Note: the PDK is modified. The flow below ran on IHP SG13G2 with a modified .lib file, in which the cells' delays, pin capacitances and power were randomly rescaled. The results are therefore not those of the original IHP SG13G2. The other PDK files (.lef, .gds, wire RC) are unchanged.

### config.mk
export PLATFORM = ihp-sg13g2
export DESIGN_NAME = fetch_stage
export DESIGN_NICKNAME = d
export VERILOG_FILES = /design/src/rtl/fetch_stage.sv
export SDC_FILE = /design/constraint.sdc
export NUM_CORES = 1
export LEC_CHECK = 0
export ABC_CLOCK_PERIOD_IN_PS = 1650
export BUFFER_PORTS_ARGS = -buffer_cell sg13g2_buf_4
export CAP_MARGIN = 15
export CORE_MARGIN = 30
export CORE_UTILIZATION = 51
export DETAILED_ROUTE_END_ITERATION = 10
export LIB_FILES = /design/modified/sg13g2_stdcell_typ_1p20V_25C.lib
export PLACE_DENSITY = 0.86
export SYNTH_ARGS = -nofsm -noshare
export SYNTH_HDL_FRONTEND = slang
export SYNTH_SLANG_ARGS = --single-unit
### constraint.sdc
create_clock -name clk -period 1.65 [get_ports clk]
set_input_delay 0.495 -clock clk [delete_from_list [all_inputs] [get_ports clk]]
set_output_delay 0.495 -clock clk [all_outputs]
set_load 0.02 [all_outputs]
### src/rtl/fetch_stage.sv
// Instruction-fetch stage: PC, imem request/ready handshake, IF/ID register and a
// one-entry skid buffer that catches a word returned while the decoder is stalled.
module fetch_stage #(
    parameter logic [31:0] RESET_PC  = 32'h0000_0000,
    parameter logic [31:0] NOP_INSTR = 32'h0000_0000
) (
    input  logic        clk,
    input  logic        reset,
    input  logic        stall,
    input  logic        branch_taken,
    input  logic [31:0] branch_target,
    output logic        imem_req,
    output logic [31:0] imem_addr,
    input  logic [31:0] imem_rdata,
    input  logic        imem_ready,
    output logic [31:0] Instr,
    output logic [31:0] PcPlus4,
    output logic        instr_valid
);

    typedef enum logic [0:0] {StReq, StHeld} state_e;

    state_e      state_q;
    logic [31:0] pc_q;
    logic [31:0] instr_q;
    logic [31:0] pc4_q;
    logic        valid_q;
    logic [31:0] skid_q;
    logic [31:0] skid_pc4_q;
    logic [31:0] pc_plus4;

    assign pc_plus4 = pc_q + 32'd4;

    always_ff @(posedge clk) begin
        if (reset) begin
            state_q    <= StReq;
            pc_q       <= RESET_PC;
            instr_q    <= NOP_INSTR;
            pc4_q      <= 32'd0;
            valid_q    <= 1'b0;
            skid_q     <= 32'd0;
            skid_pc4_q <= 32'd0;
        end else if (branch_taken) begin
            // Redirect wins over stall and drops any word returned this cycle.
            state_q <= StReq;
            pc_q    <= {branch_target[31:2], 2'b00};
            instr_q <= NOP_INSTR;
            valid_q <= 1'b0;
        end else begin
            unique case (state_q)
                StReq: begin
                    if (imem_ready) begin
                        pc_q <= pc_plus4;
                        if (stall) begin
                            skid_q     <= imem_rdata;
                            skid_pc4_q <= pc_plus4;
                            state_q    <= StHeld;
                        end else begin
                            instr_q <= imem_rdata;
                            pc4_q   <= pc_plus4;
                            valid_q <= 1'b1;
                        end
                    end else if (!stall) begin
                        valid_q <= 1'b0;
                    end
                end
                StHeld: begin
                    if (!stall) begin
                        instr_q <= skid_q;
                        pc4_q   <= skid_pc4_q;
                        valid_q <= 1'b1;
                        state_q <= StReq;
                    end
                end
                default: state_q <= StReq;
            endcase
        end
    end

    // No request while the skid is occupied, so at most one word is ever in flight.
    assign imem_req    = (state_q == StReq) && !reset;
    assign imem_addr   = pc_q;
    assign Instr       = instr_q;
    assign PcPlus4     = pc4_q;
    assign instr_valid = valid_q;

endmodule

### ihp-sg13g2_excerpts/config.mk
# Excerpt of ihp-sg13g2/config.mk
# The design's config.mk overrides what is set with ?=.
export DONT_USE_CELLS += \
sg13g2_lgcp_1 \
sg13g2_sighold \
sg13g2_slgcp_1 \
sg13g2_dfrbp_2
export IO_PLACER_V ?= Metal2
export IO_PLACER_H ?= Metal3
export MIN_ROUTING_LAYER    ?= Metal2
export MAX_ROUTING_LAYER    ?= Metal5
### ihp-sg13g2_excerpts/tech.lef
# Excerpt of ihp-sg13g2/lef/sg13g2_tech.lef
LAYER Metal2
  TYPE ROUTING ;
  DIRECTION VERTICAL ;
  PITCH 0.48 ;
  WIDTH 0.20 ;
END Metal2
LAYER Metal3
  TYPE ROUTING ;
  DIRECTION HORIZONTAL ;
  PITCH 0.42 ;
  WIDTH 0.20 ;
END Metal3
LAYER Metal4
  TYPE ROUTING ;
  DIRECTION VERTICAL ;
  PITCH 0.48 ;
  WIDTH 0.20 ;
END Metal4
LAYER Metal5
  TYPE ROUTING ;
  DIRECTION HORIZONTAL ;
  PITCH 0.42 ;
  WIDTH 0.20 ;
END Metal5
# Excerpt of ihp-sg13g2/lef/sg13g2_stdcell.lef
SITE CoreSite
  CLASS CORE ;
  SIZE 0.48 BY 3.78 ;
END CoreSite
### ihp-sg13g2_excerpts/setRC.tcl
# Excerpt of ihp-sg13g2/setRC.tcl
# kohm/um and pF/um, for estimates until the routed wires are extracted.
set_layer_rc -layer Metal2 -resistance 2.53519E-03 -capacitance 1.69121E-04
set_layer_rc -layer Metal3 -resistance 1.54329E-03 -capacitance 1.82832E-04
set_layer_rc -layer Metal4 -resistance 6.31424E-04 -capacitance 1.66454E-04
set_layer_rc -layer Metal5 -resistance 6.84051E-04 -capacitance 8.57431E-05
set_wire_rc -signal -resistance 2.07259E-03 -capacitance 1.73072E-04
set_wire_rc -clock -resistance 2.48603E-03 -capacitance 1.44812E-04
### ihp-sg13g2_excerpts/modified/cells.lib
/* Modified .lib (not the original IHP SG13G2 values) */
/* Excerpt of the modified library that the flow read. Cells: for some kinds of gate, the type with
   the most total area after synthesis (run 1). Some cells of the worst setup path after layout (run
   1) are included. Delay tables are given for some arcs of that path, cut to the rows and columns
   near its slews and loads. The other tables are samples, cut to their first index points.
   Everything else is left out. */
/* /design/modified/sg13g2_stdcell_typ_1p20V_25C.lib (modified) */
library (sg13g2_stdcell_typ_1p20V_25C) {
  delay_model : table_lookup;
  capacitive_load_unit (1,pf);
  leakage_power_unit : "1pW";
  time_unit : "1ns";
  voltage_unit : "1V";
  nom_voltage : 1.2;
  power_lut_template (POWER_7x7ds1) {
    variable_1 : input_transition_time;
    variable_2 : total_output_net_capacitance;
  }
  lu_table_template (TIMING_DELAY_7x7ds1) {
    variable_1 : input_net_transition;
    variable_2 : total_output_net_capacitance;
  }
  power_lut_template (passive_POWER_7x1ds1) {
    variable_1 : input_transition_time;
  }
  cell (sg13g2_a21oi_1) {
    area : 9.072;
    cell_leakage_power : 188.887;
    pin (Y) {
      direction : "output";
      function : "!((A1*A2)+B1)";
      timing () {
        related_pin : "A1";
        timing_sense : negative_unate;
        timing_type : combinational;
        cell_rise (TIMING_DELAY_7x7ds1) {
          index_1 ("0.0186, 0.0966");
          index_2 ("0.001, 0.0234");
          values ( \
            "0.0501939, 0.191212", \
            "0.0777331, 0.225943" \
          );
        }
      }
      internal_power () {
        related_pin : "B1";
        rise_power (POWER_7x7ds1) {
          index_1 ("0.0186, 0.0966");
          index_2 ("0.001, 0.0234, 0.039");
          values ( \
            "0.00171973, 0.00206285, 0.0020312", \
            "0.00167415, 0.00187201, 0.00190884" \
          );
        }
      }
    }
    pin (A1) {
      direction : "input";
      capacitance : 0.00430991;
    }
    pin (A2) {
      direction : "input";
      capacitance : 0.00436077;
    }
    pin (B1) {
      direction : "input";
      capacitance : 0.00411595;
    }
  }
  cell (sg13g2_and2_1) {
    area : 9.072;
    cell_leakage_power : 297.238;
    pin (X) {
      direction : "output";
      function : "(A*B)";
    }
    pin (A) {
      direction : "input";
      capacitance : 0.00312735;
    }
    pin (B) {
      direction : "input";
      capacitance : 0.00311943;
    }
  }
  cell (sg13g2_and4_2) {
    area : 16.3296;
    pin (X) {
      direction : "output";
      function : "(A*B*C*D)";
      timing () {
        related_pin : "C";
        timing_sense : positive_unate;
        timing_type : combinational;
        cell_rise (TIMING_DELAY_7x7ds1) {
          index_1 ("0.0186, 0.0966, 0.174");
          index_2 ("0.001, 0.0468");
          values ( \
            "0.262563, 0.420496", \
            "0.308965, 0.468062", \
            "0.34645, 0.507387" \
          );
        }
      }
    }
    pin (A) {
      direction : "input";
      capacitance : 0.00291961;
    }
    pin (B) {
      direction : "input";
      capacitance : 0.00306587;
    }
    pin (C) {
      direction : "input";
      capacitance : 0.00306318;
    }
    pin (D) {
      direction : "input";
      capacitance : 0.00307143;
    }
  }
  cell (sg13g2_buf_1) {
    area : 7.2576;
    cell_leakage_power : 207.396;
    pin (X) {
      direction : "output";
      function : "A";
      timing () {
        related_pin : "A";
        timing_sense : positive_unate;
        timing_type : combinational;
        cell_fall (TIMING_DELAY_7x7ds1) {
          index_1 ("0.0186, 0.0966");
          index_2 ("0.001, 0.0234");
          values ( \
            "0.0764125, 0.156442", \
            "0.123948, 0.206097" \
          );
        }
      }
    }
    pin (A) {
      direction : "input";
      capacitance : 0.00282924;
    }
  }
  cell (sg13g2_dfrbpq_1) {
    area : 48.9888;
    cell_leakage_power : 908.718;
    pin (Q) {
      direction : "output";
      function : "IQ";
    }
    pin (CLK) {
      direction : "input";
      capacitance : 0.00315744;
      internal_power () {
        rise_power (passive_POWER_7x1ds1) {
          index_1 ("0.0186, 0.0966");
          values ( \
            "0.0111573, 0.0107671" \
          );
        }
      }
    }
    pin (D) {
      direction : "input";
      capacitance : 0.00161837;
    }
    pin (RESET_B) {
      direction : "input";
      capacitance : 0.00579879;
    }
    ff (IQ,IQN) {
      clear : "RESET_B'";
      clocked_on : "CLK";
      next_state : "D";
    }
  }
  cell (sg13g2_dfrbpq_2) {
    area : 50.8032;
    pin (Q) {
      direction : "output";
      function : "IQ";
      timing () {
        related_pin : "CLK";
        timing_sense : non_unate;
        timing_type : rising_edge;
        cell_rise (TIMING_DELAY_7x7ds1) {
          index_1 ("0.0186, 0.0966");
          index_2 ("0.001, 0.0468, 0.078");
          values ( \
            "0.190926, 0.272739, 0.322397", \
            "0.233732, 0.315535, 0.365155" \
          );
        }
      }
    }
    pin (CLK) {
      direction : "input";
      capacitance : 0.00316813;
    }
    pin (D) {
      direction : "input";
      capacitance : 0.00162254;
    }
    pin (RESET_B) {
      direction : "input";
      capacitance : 0.00584902;
    }
    ff (IQ,IQN) {
      clear : "RESET_B'";
      clocked_on : "CLK";
      next_state : "D";
    }
  }
  cell (sg13g2_inv_1) {
    area : 5.4432;
    cell_leakage_power : 94.5048;
    pin (Y) {
      direction : "output";
      function : "!(A)";
      timing () {
        related_pin : "A";
        timing_sense : negative_unate;
        timing_type : combinational;
        cell_rise (TIMING_DELAY_7x7ds1) {
          index_1 ("0.0186, 0.0966, 0.174");
          index_2 ("0.001, 0.0234");
          values ( \
            "0.0203591, 0.0840479", \
            "0.0394351, 0.126105", \
            "0.0489647, 0.15942" \
          );
        }
      }
    }
    pin (A) {
      direction : "input";
      capacitance : 0.00312552;
    }
  }
  cell (sg13g2_nand2_1) {
    area : 7.2576;
    cell_leakage_power : 113.744;
    pin (Y) {
      direction : "output";
      function : "!(A*B)";
      internal_power () {
        related_pin : "B";
        rise_power (POWER_7x7ds1) {
          index_1 ("0.0186, 0.0966, 0.174");
          index_2 ("0.001, 0.0234, 0.039");
          values ( \
            "0.00205242, 0.00220766, 0.00218169", \
            "0.00189191, 0.00206443, 0.00206989", \
            "0.00201432, 0.00199954, 0.00203859" \
          );
        }
      }
    }
    pin (A) {
      direction : "input";
      capacitance : 0.00303023;
    }
    pin (B) {
      direction : "input";
      capacitance : 0.00312703;
    }
  }
  cell (sg13g2_nand2_2) {
    area : 10.8864;
    pin (Y) {
      direction : "output";
      function : "!(A*B)";
      timing () {
        related_pin : "A";
        timing_sense : negative_unate;
        timing_type : combinational;
        cell_fall (TIMING_DELAY_7x7ds1) {
          index_1 ("0.0966, 0.174");
          index_2 ("0.0468, 0.078, 0.1296");
          values ( \
            "0.173283, 0.241935, 0.35422", \
            "0.20996, 0.282824, 0.396755" \
          );
        }
      }
    }
    pin (A) {
      direction : "input";
      capacitance : 0.0058712;
    }
    pin (B) {
      direction : "input";
      capacitance : 0.00599879;
    }
  }
  cell (sg13g2_nor2_1) {
    area : 7.2576;
    cell_leakage_power : 172.481;
    pin (Y) {
      direction : "output";
      function : "!(A+B)";
    }
    pin (A) {
      direction : "input";
      capacitance : 0.00307109;
    }
    pin (B) {
      direction : "input";
      capacitance : 0.00294825;
    }
  }
  cell (sg13g2_nor3_2) {
    area : 16.3296;
    pin (Y) {
      direction : "output";
      function : "!(A+B+C)";
      timing () {
        related_pin : "C";
        timing_sense : negative_unate;
        timing_type : combinational;
        cell_rise (TIMING_DELAY_7x7ds1) {
          index_1 ("0.0186, 0.0966, 0.174");
          index_2 ("0.001, 0.0468, 0.078");
          values ( \
            "0.0421311, 0.230709, 0.355591", \
            "0.0632699, 0.257383, 0.382918", \
            "0.0762499, 0.285238, 0.41072" \
          );
        }
      }
    }
    pin (A) {
      direction : "input";
      capacitance : 0.00581729;
    }
    pin (B) {
      direction : "input";
      capacitance : 0.00580932;
    }
    pin (C) {
      direction : "input";
      capacitance : 0.00562757;
    }
  }
  cell (sg13g2_o21ai_1) {
    area : 9.072;
    cell_leakage_power : 191.226;
    pin (Y) {
      direction : "output";
      function : "!((A1+A2)*B1)";
      timing () {
        related_pin : "A2";
        timing_sense : negative_unate;
        timing_type : combinational;
        cell_rise (TIMING_DELAY_7x7ds1) {
          index_1 ("0.174, 0.3294");
          index_2 ("0.001, 0.0234");
          values ( \
            "0.186692, 0.493287", \
            "0.237921, 0.604566" \
          );
        }
      }
    }
    pin (A1) {
      direction : "input";
      capacitance : 0.00468645;
    }
    pin (A2) {
      direction : "input";
      capacitance : 0.00464343;
    }
    pin (B1) {
      direction : "input";
      capacitance : 0.00446139;
    }
  }
  cell (sg13g2_or2_1) {
    area : 9.072;
    cell_leakage_power : 221.747;
    pin (X) {
      direction : "output";
      function : "(A+B)";
      timing () {
        related_pin : "A";
        timing_sense : positive_unate;
        timing_type : combinational;
        cell_rise (TIMING_DELAY_7x7ds1) {
          index_1 ("0.0186, 0.0966");
          index_2 ("0.001, 0.0234");
          values ( \
            "0.0603124, 0.130905", \
            "0.100078, 0.17123" \
          );
        }
      }
    }
    pin (A) {
      direction : "input";
      capacitance : 0.00237;
    }
    pin (B) {
      direction : "input";
      capacitance : 0.00220524;
    }
  }
  cell (sg13g2_tiehi) {
    area : 7.2576;
    cell_leakage_power : 110.906;
    pin (L_HI) {
      direction : "output";
      function : "1";
    }
  }
  cell (sg13g2_xnor2_1) {
    area : 14.5152;
    cell_leakage_power : 307.732;
    pin (Y) {
      direction : "output";
      function : "!(A^B)";
      timing () {
        related_pin : "B";
        timing_sense : non_unate;
        timing_type : combinational;
        cell_fall (TIMING_DELAY_7x7ds1) {
          index_1 ("0.0966, 0.174");
          index_2 ("0.001, 0.0234");
          values ( \
            "0.116828, 0.300271", \
            "0.144149, 0.3541" \
          );
        }
      }
    }
    pin (A) {
      direction : "input";
      capacitance : 0.0075332;
    }
    pin (B) {
      direction : "input";
      capacitance : 0.00681834;
    }
  }
}
The following results are with the modified .lib, not the original.
==> The excerpt's cells in the synthesized netlist (run 1) <==
{ "synth_cell_usage": {"columns": ["cell_type", "n", "area_um2"], "rows": [
  ["dfrbpq_1", 156, 7642.3],
  ["a21oi_1", 132, 1197.5],
  ["nand2_1", 159, 1154.0],
  ["o21ai_1", 97, 880.0],
  ["xnor2_1", 44, 638.7],
  ["nor2_1", 79, 573.4],
  ["buf_1", 57, 413.7],
  ["and2_1", 39, 353.8],
  ["nor3_2", 8, 130.6],
  ["inv_1", 14, 76.2],
  ["nand2_2", 2, 21.8],
  ["or2_1", 2, 18.1],
  ["and4_2", 1, 16.3],
  ["tiehi", 1, 7.3],
  ["other types (19)", 161, 1964.9],
  ["total", 952, 15088.4]
]} }

==> Worst setup path after layout (run 1), arc by arc <==
Loads are pin plus wire capacitance. Wire resistance can move a delay away from a plain table lookup.
{ "layout_path_start": {"path_type": "register to register", "launch_clk_at_ns": 0.6289} }
{ "layout_path_arcs": {"columns": ["cell_type", "pins", "edges", "input_wire_delay_ns", "in_slew_ns", "output_load_pF", "arc_delay_ns"], "rows": [
  ["dfrbpq_2", "CLK -> Q", "rise -> rise", 0.0000, 0.0401, 0.0219, 0.2399],
  ["and4_2", "C -> X", "rise -> rise", 0.0005, 0.0644, 0.0240, 0.3692],
  ["nand2_2", "A -> Y", "rise -> fall", 0.0003, 0.1304, 0.0710, 0.2414],
  ["buf_8", "A -> X", "fall -> fall", 0.0042, 0.2283, 0.0644, 0.2335],
  ["buf_1", "A -> X", "fall -> fall", 0.0014, 0.0659, 0.0086, 0.1330],
  ["nor3_2", "C -> Y", "fall -> rise", 0.0001, 0.0532, 0.0118, 0.0964],
  ["xnor2_1", "B -> Y", "rise -> fall", 0.0002, 0.1008, 0.0202, 0.2765],
  ["o21ai_1", "A2 -> Y", "fall -> rise", 0.0002, 0.2355, 0.0070, 0.2961]
]} }
{ "layout_path_end": {"t_arrival_ns": 2.5220, "required_ns": 2.0777, "setup_slack_ns": -0.4444} }

The following results are with the modified .lib, not the original.
==> results of run 1 <==
==> power by group through the flow <==
stage | combinational [mW] | sequential (mW) | clock (mW)
2_1_floorplan | 0.362 | 5.51 | 0
3_3_place_gp | 0.743 | 5.46 | 0
3_5_place_dp | 0.762 | 5.46 | 0
4_1_cts | 0.857 | 5.41 | 3.52
5_1_grt | 1.07 | 5.43 | 3.77
6_report | 1.01 | 5.43 | 3.59
==> layout by cell type, fill, tap and decap left out, drive strengths merged <==
cell    count
a221oi      7
a22oi       3
and4        5
and3        3
nand4       9
nand2     161
o21ai      97
nand3      20
xor2       14
nor4       19
buf       486
nor2b       5
nand2b      2
inv        14
or4         1
a21oi     132
or3         1
tiehi     156
nor3       35
tielo       4
nor2       79
or2         2
a21o        9
and2       39
dfrbpq    156
xnor2      44
==> layout make-up <==
type                       count  area (µm²)  share of cell area
sequential                   156        7700               0.329
timing repair buffer         432        6170               0.264
multi-input combinational    687        6730               0.288
clock buffer                  54        1550              0.0662
inverter                      14        78.0             0.00334
tie                          160        1160              0.0497
==> registers in the layout, summed over array words and instances, names as in the netlist <==
name	cells
Instr	32
skid_pc4_q	30
PcPlus4	30
state_q	1
instr_valid	1
skid_q	32
imem_addr	30
==> stage by stage <==
stage | worst slack, ps | hold WS, ps | power [mW] | area [µm²] | utilization
detailed placement | -346 | 324 | 6.23 | 19900 | 0.681
floorplan | -104 | 310 | 5.87 | 16400 | -
global placement | -263 | 321 | 6.20 | 19900 | 0.681
CTS | -116 | 47.2 | 9.79 | 22400 | 0.768
finish | -444 | 81.5 | 10.0 | 23400 | 0.802
global route | -567 | 32.4 | 10.3 | 23400 | 0.802
==> routing by layer <==
layer,track usage,vias to the layer above,part of all wire
Metal5,0,-,0.00062
Metal4,0.00457,8,0.13
Metal3,0.144,837,0.39
Metal2,0.256,4435,0.48
Metal1,-,4277,-
==> worst register-to-register path, delay by kind of cell (launching register included) <==
kind | cells | stage delay, ps
buffers and inverters | 2 | 370
AND/OR/NAND/NOR | 3 | 710
AO/OA/AOI/OAI | 1 | 300
flip-flops | 1 | 240
XOR/XNOR | 1 | 280
==> repair_timing <==
action | 4_1_cts | 5_1_grt
cloned | 0 | 0
gates resized for setup | 119 | 87
pin swaps | 26 | 99
setup buffers | 28 | 65
setup endpoints to repair | 77 | 123
==> synthesized netlist by cell type <==
library cell / instances
a21o_1: 9
a21oi_1: 132
a221oi_1: 7
a22oi_1: 3
and2_1: 39
and3_1: 3
and4_1: 4
and4_2: 1
buf_1: 57
buf_2: 20
buf_4: 4
buf_8: 12
dfrbpq_1: 156
inv_1: 14
nand2_1: 159
nand2_2: 2
nand2b_1: 2
nand3_1: 20
nand4_1: 9
nor2_1: 79
nor2b_1: 5
nor3_1: 27
nor3_2: 8
nor4_1: 13
nor4_2: 6
o21ai_1: 97
or2_1: 2
or3_1: 1
or4_1: 1
tiehi: 1
tielo: 1
xnor2_1: 44
xor2_1: 14
==> cells by family (layout without fill, tap and decap cells) <==
family                    count (synthesis)  in the layout  share of synthesized area
and+or+nand+nor                         381            381                      0.215
DFF                                     156            156                      0.506
AOI/OAI and AO/OA                       248            248                      0.154
buffers and inverters                   107            500                     0.0671
other                                     2            160                   0.000962
xor gates and xnor gates                 58             58                     0.0558
==> worst paths after layout <==
check                                                start                         end  cells after the start
worst max-delay path             imem_addr[2]$_SDFFE_PP0P_    PcPlus4[24]$_SDFFE_PP0P_                      7
worst min-delay path                         imem_rdata[3]      skid_q[3]$_SDFFE_PP0P_                      3
worst max register to register   imem_addr[2]$_SDFFE_PP0P_    PcPlus4[24]$_SDFFE_PP0P_                      7
worst min register to register  skid_pc4_q[8]$_SDFFE_PP0P_  skid_pc4_q[8]$_SDFFE_PP0P_                      2
==> flow_summary_export.csv, run 1 <==
group,metric,value,unit
clock_tree,hold_buffers,0,
clock_tree,cts_root_buf,"buf_8",
grt,grt_pass1_wl,60.9,mm
timing,setup_viol,87,
power,clkPwrFrac,0.358,
setup_path,crit_arrival,2520,ps
grt,grt_max_degree,17,
setup_path,worst_path_max_delay_cell,"and4_2",
drt,antenna_left,0,
power,power_density,429,nW/µm²
flow_run,cap_violations,0,
timing,finalCritPeriodShare,1.27,
clock_tree,clk_pin_slew,40,ps
die,core-area,29100,µm²
die,die_w,232,µm
timing,worstMarginPinSlew,372,ps
finish,areaGrowthSynthToFinish,55.0,%
grt,grt_usage,0.0979,
clock_tree,clockBufferDepth,3,
timing,min_period,2090,ps
power,pwr-share-seq,0.541,
timing,hold_viol,0,
finish,drive_gt1_frac,0.295,
drt,remaining_drc_errors,0,
setup_path,crit_path_max_incr_delay,370,ps
worst_hold_path,hold_class,"primary input to flop",
drt,first_pass_iters,5,
timing,tns,-17640,ps
setup_path,crit_required,2080,ps
finish,final_net_count,1569,
clock_tree,cts_num_sinks,156,
setup_path,crit_path_end_kind,"flop",
grt,grt-ovfl-total,0,
setup_path,worst_path_dominant_cell_family,"simple AND/OR/NAND/NOR gates",
synth,synth_top_area_share,0.506,
die,rows,45,
setup_path,crit_type,"flop to flop",
synth,synth_largest_area_cell,"dfrbpq_1",
power,internal_power,7.74,mW
drt,drt-initial-drc-count,1053,
drt,wl_metal2,24.1,mm
power,comb_power_share,0.100,
place,dp.cells,1363,
grt,antenna_found_initial,0,
die,num_io_pins,167,
finish,fillers,938,
synth,netlist_area,15100,µm²
place,gp_congestion,0.556,
setup_path,crit_chain,"and4_2 -> nand2_2 -> buf_8 -> buf_1 -> nor3_2 -> xnor2_1 -> o21ai_1",
timing,fanout_violations,1,
timing,post-route-worst-setup-slack,-444,ps
setup_path,path_buf_inv,2,
die,start_util,0.518,
finish,antenna_cells,0,
synth,seq_area_frac_synth,0.506,
synth,synth-seq-cells,156,
drt,via_count,9557,
drt,wl_metal3,19.8,mm
synth,synth.yosys.warnings,1,
clock_tree,numCtsBuffers,49,
synth,avgSynthCellArea,15.8,µm²
clock_tree,cts_tree,"built",
finish,layout.cells.non_filler,1503,
synth,netlist-cell-type-count,33,
timing,relSlewSlack,0.851,
synth,netlist_instances,952,
timing,finClkSkew,18.3,ps
drt,wl_metal4,6.51,mm
setup_path,r2r_setup_slack,-440,ps
power,leakage,1160,nW
synth,ys_top_cells_by_area,"dfrbpq_1, a21oi_1, nand2_1",
power,ir_worst_vdd,8.67,mV
run_status,violations,"fanout limit, setup timing",
power,swShare,0.227,
timing,rsz0062_at_grt,"true",
drt,avgViaCountPerCell,6.36,
place,dp.final_hpwl,28.1,mm
setup_path,crit_path_start_kind,"flop",
drt,wire_per_inst,33.5,µm
timing,drv_slew,0,
die,die_h,232,µm
place,io_buffers,160,
run_status,outcome,"complete, but fails checks",
clock_tree,htreeDepth,5,
die,nWellTaps,0,
die,die_area,53800,µm²
power,power.switching,2.28,mW
timing,fmax,477,MHz
setup_path,path_max_fanout,8,
clock_tree,clock_latency,640,ps
grt,grt_pass1_vias,8405,
drt,drt-total-wl,50.4,mm
Note: power is estimated with default switching activity, not from simulation.
==> inputs of run 2 (changes only) <==
--- a/config.mk
+++ b/config.mk
@@ -5,11 +5,12 @@
 export SDC_FILE = /design/constraint.sdc
 export NUM_CORES = 1
 export LEC_CHECK = 0
+export ABC_AREA = 1
 export ABC_CLOCK_PERIOD_IN_PS = 1650
 export BUFFER_PORTS_ARGS = -buffer_cell sg13g2_buf_4
 export CAP_MARGIN = 15
 export CORE_MARGIN = 30
-export CORE_UTILIZATION = 51
+export CORE_UTILIZATION = 50
 export DETAILED_ROUTE_END_ITERATION = 10
 export LIB_FILES = /design/modified/sg13g2_stdcell_typ_1p20V_25C.lib
 export PLACE_DENSITY = 0.86
The following results are with the modified .lib, not the original.
==> run 2 against run 1 <==
Compared with the run above: the run still ends with fanout limit, setup timing unresolved; sequential share of layout area up 3.3 points; power decreased by 1.5%; non-clock buffer count decreased by 63; core utilization decreased by 3.8 points; setup slack worse by 490 ps; sequential cell count unchanged; clock power fell by 2%; fmax is 19% lower; sequential power about the same; largest cell class unchanged; largest power group unchanged.
==> flow_summary_export.csv, run 2 <==
group,metric,value,unit
run_status,outcome,"complete, but fails checks",
run_status,violations,"fanout limit, setup timing",
synth,seq_area_frac_synth,0.545,
place,pre_cts_slack,-881,ps
grt,antenna_found_initial,0,
timing,timing.hold.ws,98.6,ps
clock_tree,cts_tree,"built",
flow_run,cap_violations,0,
place,dp.final_hpwl,26.9,mm
synth,synthTopCellsByCount,"dfrbpq_1, a21oi_1, nor2_1",
synth,netlist_instances,906,
finish,fillers,1108,
die,start_util,0.505,
finish,final_net_count,1484,
die,die_w,228,µm
drt,drt-total-wl,37.5,mm
clock_tree,clk_pin_slew,40,ps
die,die_h,228,µm
setup_path,path_max_fanout,4,
finish,areaGrowthSynthToFinish,51.4,%
setup_path,crit_required,2140,ps
synth,avgSynthCellArea,15.5,µm²
drt,wl_metal4,1.70,mm
synth,synth-seq-cells,156,
timing,finalCritPeriodShare,1.57,
timing,fanout_violations,1,
drt,antenna_left,0,
timing,fmax,386,MHz
setup_path,crit_path_max_incr_delay,280,ps
power,power,9.87,mW
synth,synth.yosys.warnings,1,
drt,via_count,7791,
synth,yosysMostFrequentCell,"dfrbpq_1",
die,num_io_pins,167,
timing,rsz0062_at_grt,"true",
timing,hold_viol,0,
setup_path,crit_type,"flop to flop",
place,dpl-instance-area,18500,µm²
grt,grt-ovfl-total,0,
timing,finClkSkew,11.5,ps
setup_path,crit_path_end_kind,"flop",
drt,avgViaCountPerCell,5.50,
timing,post-route-worst-setup-slack,-939,ps
drt,remaining_drc_errors,0,
clock_tree,htreeDepth,5,
setup_path,crit_arrival,3080,ps
power,power_density,465,nW/µm²
timing,min_period,2590,ps
grt,grt_max_degree,17,
clock_tree,numCtsBuffers,49,
clock_tree,clockBufferDepth,3,
timing,relSlewSlack,0.844,
drt,drt-initial-drc-count,502,
power,leakage,1140,nW
setup_path,worst_path_max_delay_cell,"xnor2_1",
finish,layout_commonest_cell,"tiehi",
grt,grt_usage,0.0906,
setup_path,path_common_cell,"nor3_2",
place,gp_congestion,0.539,
synth,netlist_area,14000,µm²
finish,antenna_cells,0,
die,nWellTaps,0,
finish,stdcell_area,21200,µm²
clock_tree,cts_root_buf,"buf_8",
grt,grt_pass1_wl,54.1,mm
power,ir_worst_vdd,8.32,mV
synth,ys_top_cells_by_area,"dfrbpq_1, a21oi_1, o21ai_1",
die,rows,44,
place,io_buffers,160,
die,core-area,27800,µm²
synth,netlist-cell-type-count,28,
timing,drv_slew,0,
drt,wl_metal3,15.7,mm
synth,synthFlopType,"dfrbpq_1",
finish,drive_gt1_frac,0.303,
clock_tree,clock_latency,630,ps
timing,setup_viol,63,
drt,wl_metal2,20.1,mm
synth,synth_largest_area_cell,"dfrbpq_1",
setup_path,crit_path_start_kind,"flop",
worst_hold_path,hold_class,"primary input to flop",
drt,first_pass_iters,5,
finish,multi_input_area,5600,µm²
timing,worstMarginPinSlew,391,ps
finish,post-route-util,0.764,
die,die_area,51800,µm²
setup_path,crit_chain,"nand2_2 -> nor3_2 -> nand4_1 -> nor3_2 -> nand4_1 -> nor3_2 -> nand3_1 -> nor3_2 -> nand3_1 -> nor3_2 -> buf_2 -> xnor2_1 -> a21oi_1 -> nor2b_1 -> nor2_1",
finish,final_cell_mix,"tiehi, buf_4, dfrbpq_1",
finish,seqCellArea,7690,µm²
grt,grt_pass1_vias,7865,
synth,synth_top_area_share,0.545,
drt,wire_per_inst,26.5,µm
clock_tree,cts_num_sinks,156,
[run 2: cell count changes in the layout (fill, tap and decap cells not counted), moves of 17 or more]
cell / delta
nand2_1: -86
nor4_2: -19
nor3_1: +26
a21oi_2: +29
inv_1: +61
buf_8: -37
a22oi_1: +34
nor2_1: +31
o21ai_1: +17
a21oi_1: -31
nor2_2: +29
nor3_2: -17
xnor2_1: -32
and2_1: -38
[run 2: timing repair]
action,4_1_cts,5_1_grt
pin swaps,9,18
gates resized for setup,71,109
hold buffers,0,0
setup endpoints to repair,77,102
setup buffers,14,33
[run 2: worst paths after layout]
| path | end | slack, ps | from | cells after the start |
|---|---|---|---|---|
| setup / recovery | PcPlus4[25]$_SDFFE_PP0P_ | -940 | imem_addr[3]$_SDFFE_PP0P_ | 15 |
| hold reg to reg | skid_pc4_q[3]$_SDFFE_PP0P_ | 340 | skid_pc4_q[3]$_SDFFE_PP0P_ | 2 |
| setup reg to reg | PcPlus4[25]$_SDFFE_PP0P_ | -940 | imem_addr[3]$_SDFFE_PP0P_ | 15 |
| hold / removal | skid_q[18]$_SDFFE_PP0P_ | 100 | imem_rdata[18] | 3 |
[run 2: logic make-up (layout without fill, tap and decap cells)]
| group | Yosys count | after routing | synth area share |
|---|---|---|---|
| AOI/OAI and AO/OA | 283 | 283 | 0.188 |
| xor gates and xnor gates | 13 | 13 | 0.0135 |
| buffers and inverters | 152 | 505 | 0.0772 |
| DFF | 156 | 156 | 0.545 |
| other | 2 | 160 | 0.00103 |
| and+or+nand+nor | 300 | 300 | 0.175 |
[run 2: power by group]
part	internal (mW)	switching [mW]
combinational	0.321	0.570
sequential	5.37	0.0837
clock	2.01	1.52
total	7.70	2.17
[run 2: layout make-up]
cell class | count | area share
flip-flops and latches | 156 | 0.362
multi-input cells | 596 | 0.264
repair buffers | 369 | 0.225
clock buffers | 53 | 0.0725
tie cells | 160 | 0.0547
inverters | 83 | 0.0222
[run 2: critical path, delay by kind of cell (launching register included)]
family / cells / cell delay, ps
simple gates: 12 / 1590
flops: 1 / 230
compound gates: 1 / 140
xor+xnor: 1 / 280
buf+inv: 1 / 190
[run 2: metrics by stage]
step / TNS (ps) / cells
after floorplan: -27960 / 1064
after global placement: -33550 / 1327
after detailed placement: -41950 / 1327
after CTS: -32050 / 1393
after global routing: -46920 / 1417
final: -37360 / 1417
[run 2: layer usage]
| layer | part of all wire | track usage |
|---|---|---|
| Metal2 | 0.54 | 0.229 |
| Metal5 | 0 | 0 |
| Metal4 | 0.045 | 0.00170 |
| Metal3 | 0.42 | 0.141 |
==> inputs of run 3 (changes only) <==
--- a/config.mk
+++ b/config.mk
@@ -14,6 +14,7 @@
 export DETAILED_ROUTE_END_ITERATION = 10
 export LIB_FILES = /design/modified/sg13g2_stdcell_typ_1p20V_25C.lib
 export PLACE_DENSITY = 0.86
+export REMOVE_ABC_BUFFERS = 1
 export SYNTH_ARGS = -nofsm -noshare
 export SYNTH_HDL_FRONTEND = slang
 export SYNTH_SLANG_ARGS = --single-unit
The following results are with the modified .lib, not the original.
==> run 3 against run 2 <==
Compared with the run above: the run still ends with fanout limit, setup timing unresolved; final cell count is essentially flat; combinational power is 3.0% higher; register-to-register slack got worse by 160 ps; fmax fell by 5.9%; setup slack worse by 160 ps; clock power hardly changed; final area rose by 0.56%; sequential power about the same.
==> flow_summary_export.csv, run 3 (synthesis results as in run 2) <==
group,metric,value,unit
finish,layout_commonest_cell,"tiehi",
power,power_density,463,nW/µm²
drt,wire_per_inst,28.3,µm
finish,fillers,1069,
timing,post-route-worst-setup-slack,-1100,ps
die,die_area,51800,µm²
setup_path,crit_required,2150,ps
clock_tree,clock_latency,640,ps
clock_tree,hold_buffers,0,
worst_hold_path,hold_path_depth,3,
power,leakage,1150,nW
timing,worstMarginPinSlew,430,ps
grt,grt-ovfl-total,0,
clock_tree,numCtsBuffers,49,
worst_hold_path,hold_class,"primary input to flop",
drt,drt-initial-drc-count,554,
timing,relSlewSlack,0.828,
timing,finClkSkew,11.5,ps
timing,min_period,2750,ps
setup_path,r2r_setup_slack,-1100,ps
drt,drt-total-wl,40.2,mm
drt,wl_metal3,16.7,mm
grt,grt_pass1_wl,56.0,mm
grt,grt_max_degree,17,
drt,first_pass_iters,5,
clock_tree,clk_pin_slew,40,ps
grt,grt_usage,0.0951,
timing,timing.hold.ws,85.4,ps
drt,wl_metal4,2.56,mm
timing,hold_viol,0,
finish,drive_gt1_frac,0.303,
clock_tree,cts_root_buf,"buf_8",
power,power,9.89,mW
timing,rsz0062_at_grt,"true",
die,die_w,228,µm
timing,setup_viol,70,
place,io_buffers,160,
setup_path,crit_path_end_kind,"flop",
setup_path,worst_path_dominant_cell_family,"simple AND/OR/NAND/NOR gates",
setup_path,crit_path_max_incr_delay,350,ps
finish,areaGrowthSynthToFinish,52.2,%
drt,antenna_left,0,
flow_run,cap_violations,0,
setup_path,worst_path_max_delay_cell,"xnor2_1",
place,dp.final_hpwl,27.3,mm
worst_hold_path,min_from,"stall",
setup_path,crit_chain,"nand2_2 -> nor3_2 -> nand4_1 -> nor3_2 -> nand4_1 -> nor3_2 -> nand3_1 -> nor3_2 -> nand3_1 -> buf_2 -> nor2_2 -> xnor2_1 -> a21oi_1 -> a21oi_1 -> nor2_1",
finish,antenna_cells,0,
timing,drv_slew,0,
setup_path,crit_type,"flop to flop",
timing,finalCritPeriodShare,1.67,
die,nWellTaps,0,
finish,final_cell_mix,"tiehi, buf_4, dfrbpq_1",
power,ir_worst_vdd,28.9,mV
drt,highest_layer,"Metal5",
run_status,outcome,"complete, but fails checks",
setup_path,crit_path_start_kind,"flop",
clock_tree,cts_tree,"built",
run_status,violations,"fanout limit, setup timing",
die,rows,44,
timing,fanout_violations,1,
setup_path,ff2ff_path_depth,15,
die,core-area,27800,µm²
drt,wl_metal2,20.9,mm
die,start_util,0.505,
die,die_h,228,µm
drt,avgViaCountPerCell,5.80,
clock_tree,clockBufferDepth,3,
grt,grt_pass1_vias,7912,
drt,via_count,8227,
finish,final_net_count,1485,
setup_path,r2r-end,"PcPlus4[23]$_SDFFE_PP0P_",
drt,remaining_drc_errors,0,
worst_hold_path,hold_end,"state_q$_SDFF_PP0_",
setup_path,path_common_cell,"nor3_2",
setup_path,path_buf_inv,1,
grt,antenna_found_initial,0,
setup_path,crit_arrival,3250,ps
clock_tree,cts_num_sinks,156,
place,gp_congestion,0.554,
die,num_io_pins,167,
timing,fmax,363,MHz
clock_tree,htreeDepth,5,
setup_path,path_max_fanout,3,
setup_path,timing.rr.start,"imem_addr[3]$_SDFFE_PP0P_",
-- run 3: changes by cell type in the layout (fill, tap and decap cells not counted), moves of 3 or more --
cell,previous run,this run
buf_1,128,118
buf_8,93,100
a21oi_1,101,105
a21oi_2,29,25
nor2_1,105,109
nor2_2,34,30
buf_2,40,43
-- run 3: where the power goes --
group,internal (mW),switching (mW)
sequential,5.37,0.0884
clock,2.01,1.50
combinational,0.330,0.587
total,7.72,2.18
-- run 3: area by class of cell --
type                            instances  area, µm²  area share
Sequential cell                       156       7690       0.360
Multi-Input combinational cell        596       5560       0.260
Timing Repair Buffer                  370       4940       0.231
Clock buffer                           53       1540      0.0721
Tie cell                              160       1160      0.0544
Inverter                               83        464      0.0218
-- run 3: routing by layer --
metal / global-route usage / up-vias
Metal5: 0 / -
Metal4: 0.00560 / 7
Metal3: 0.145 / 380
Metal2: 0.241 / 3827
Metal1: - / 4013
-- run 3: worst max path at each step --
| stage | slack [ps] | from | cells after the start | endpoint |
|---|---|---|---|---|
| after detailed placement | -790 | imem_addr[3]$_SDFFE_PP0P_ | 15 | PcPlus4[25]$_SDFFE_PP0P_ |
| after CTS | -760 | imem_addr[3]$_SDFFE_PP0P_ | 15 | PcPlus4[25]$_SDFFE_PP0P_ |
| after global placement | -600 | imem_addr[3]$_SDFFE_PP0P_ | 15 | PcPlus4[25]$_SDFFE_PP0P_ |
| after floorplan | -3770 | state_q$_SDFF_PP0_ | 6 | skid_q[0]$_SDFFE_PP0P_ |
| after global routing | -1210 | imem_addr[3]$_SDFFE_PP0P_ | 15 | PcPlus4[23]$_SDFFE_PP0P_ |
| final | -1100 | imem_addr[3]$_SDFFE_PP0P_ | 15 | PcPlus4[23]$_SDFFE_PP0P_ |
-- run 3: what timing repair did --
action                     CTS  global route
pin swaps                    8            13
setup endpoints to repair   95           119
hold endpoints to repair     0             0
resized for setup           89            95
setup buffers               33            29
-- run 3: worst min-delay path, stage by stage --
cell and delay [ps]:
buf_4 90, nand2_1 60, nor2_1 40
-- run 3: through the flow --
stage / cells / util / setup slack, ps / area (µm²) / TNS (ps)
after CTS: 1404 / 0.751 / -764 / 20900 / -30630
after global routing: 1418 / 0.769 / -1210 / 21400 / -52890
after global placement: 1329 / 0.671 / -597 / 18600 / -37440
after floorplan: 995 / - / -3770 / 14500 / -293030
final: 1418 / 0.769 / -1100 / 21400 / -44870
after detailed placement: 1329 / 0.671 / -788 / 18600 / -44720
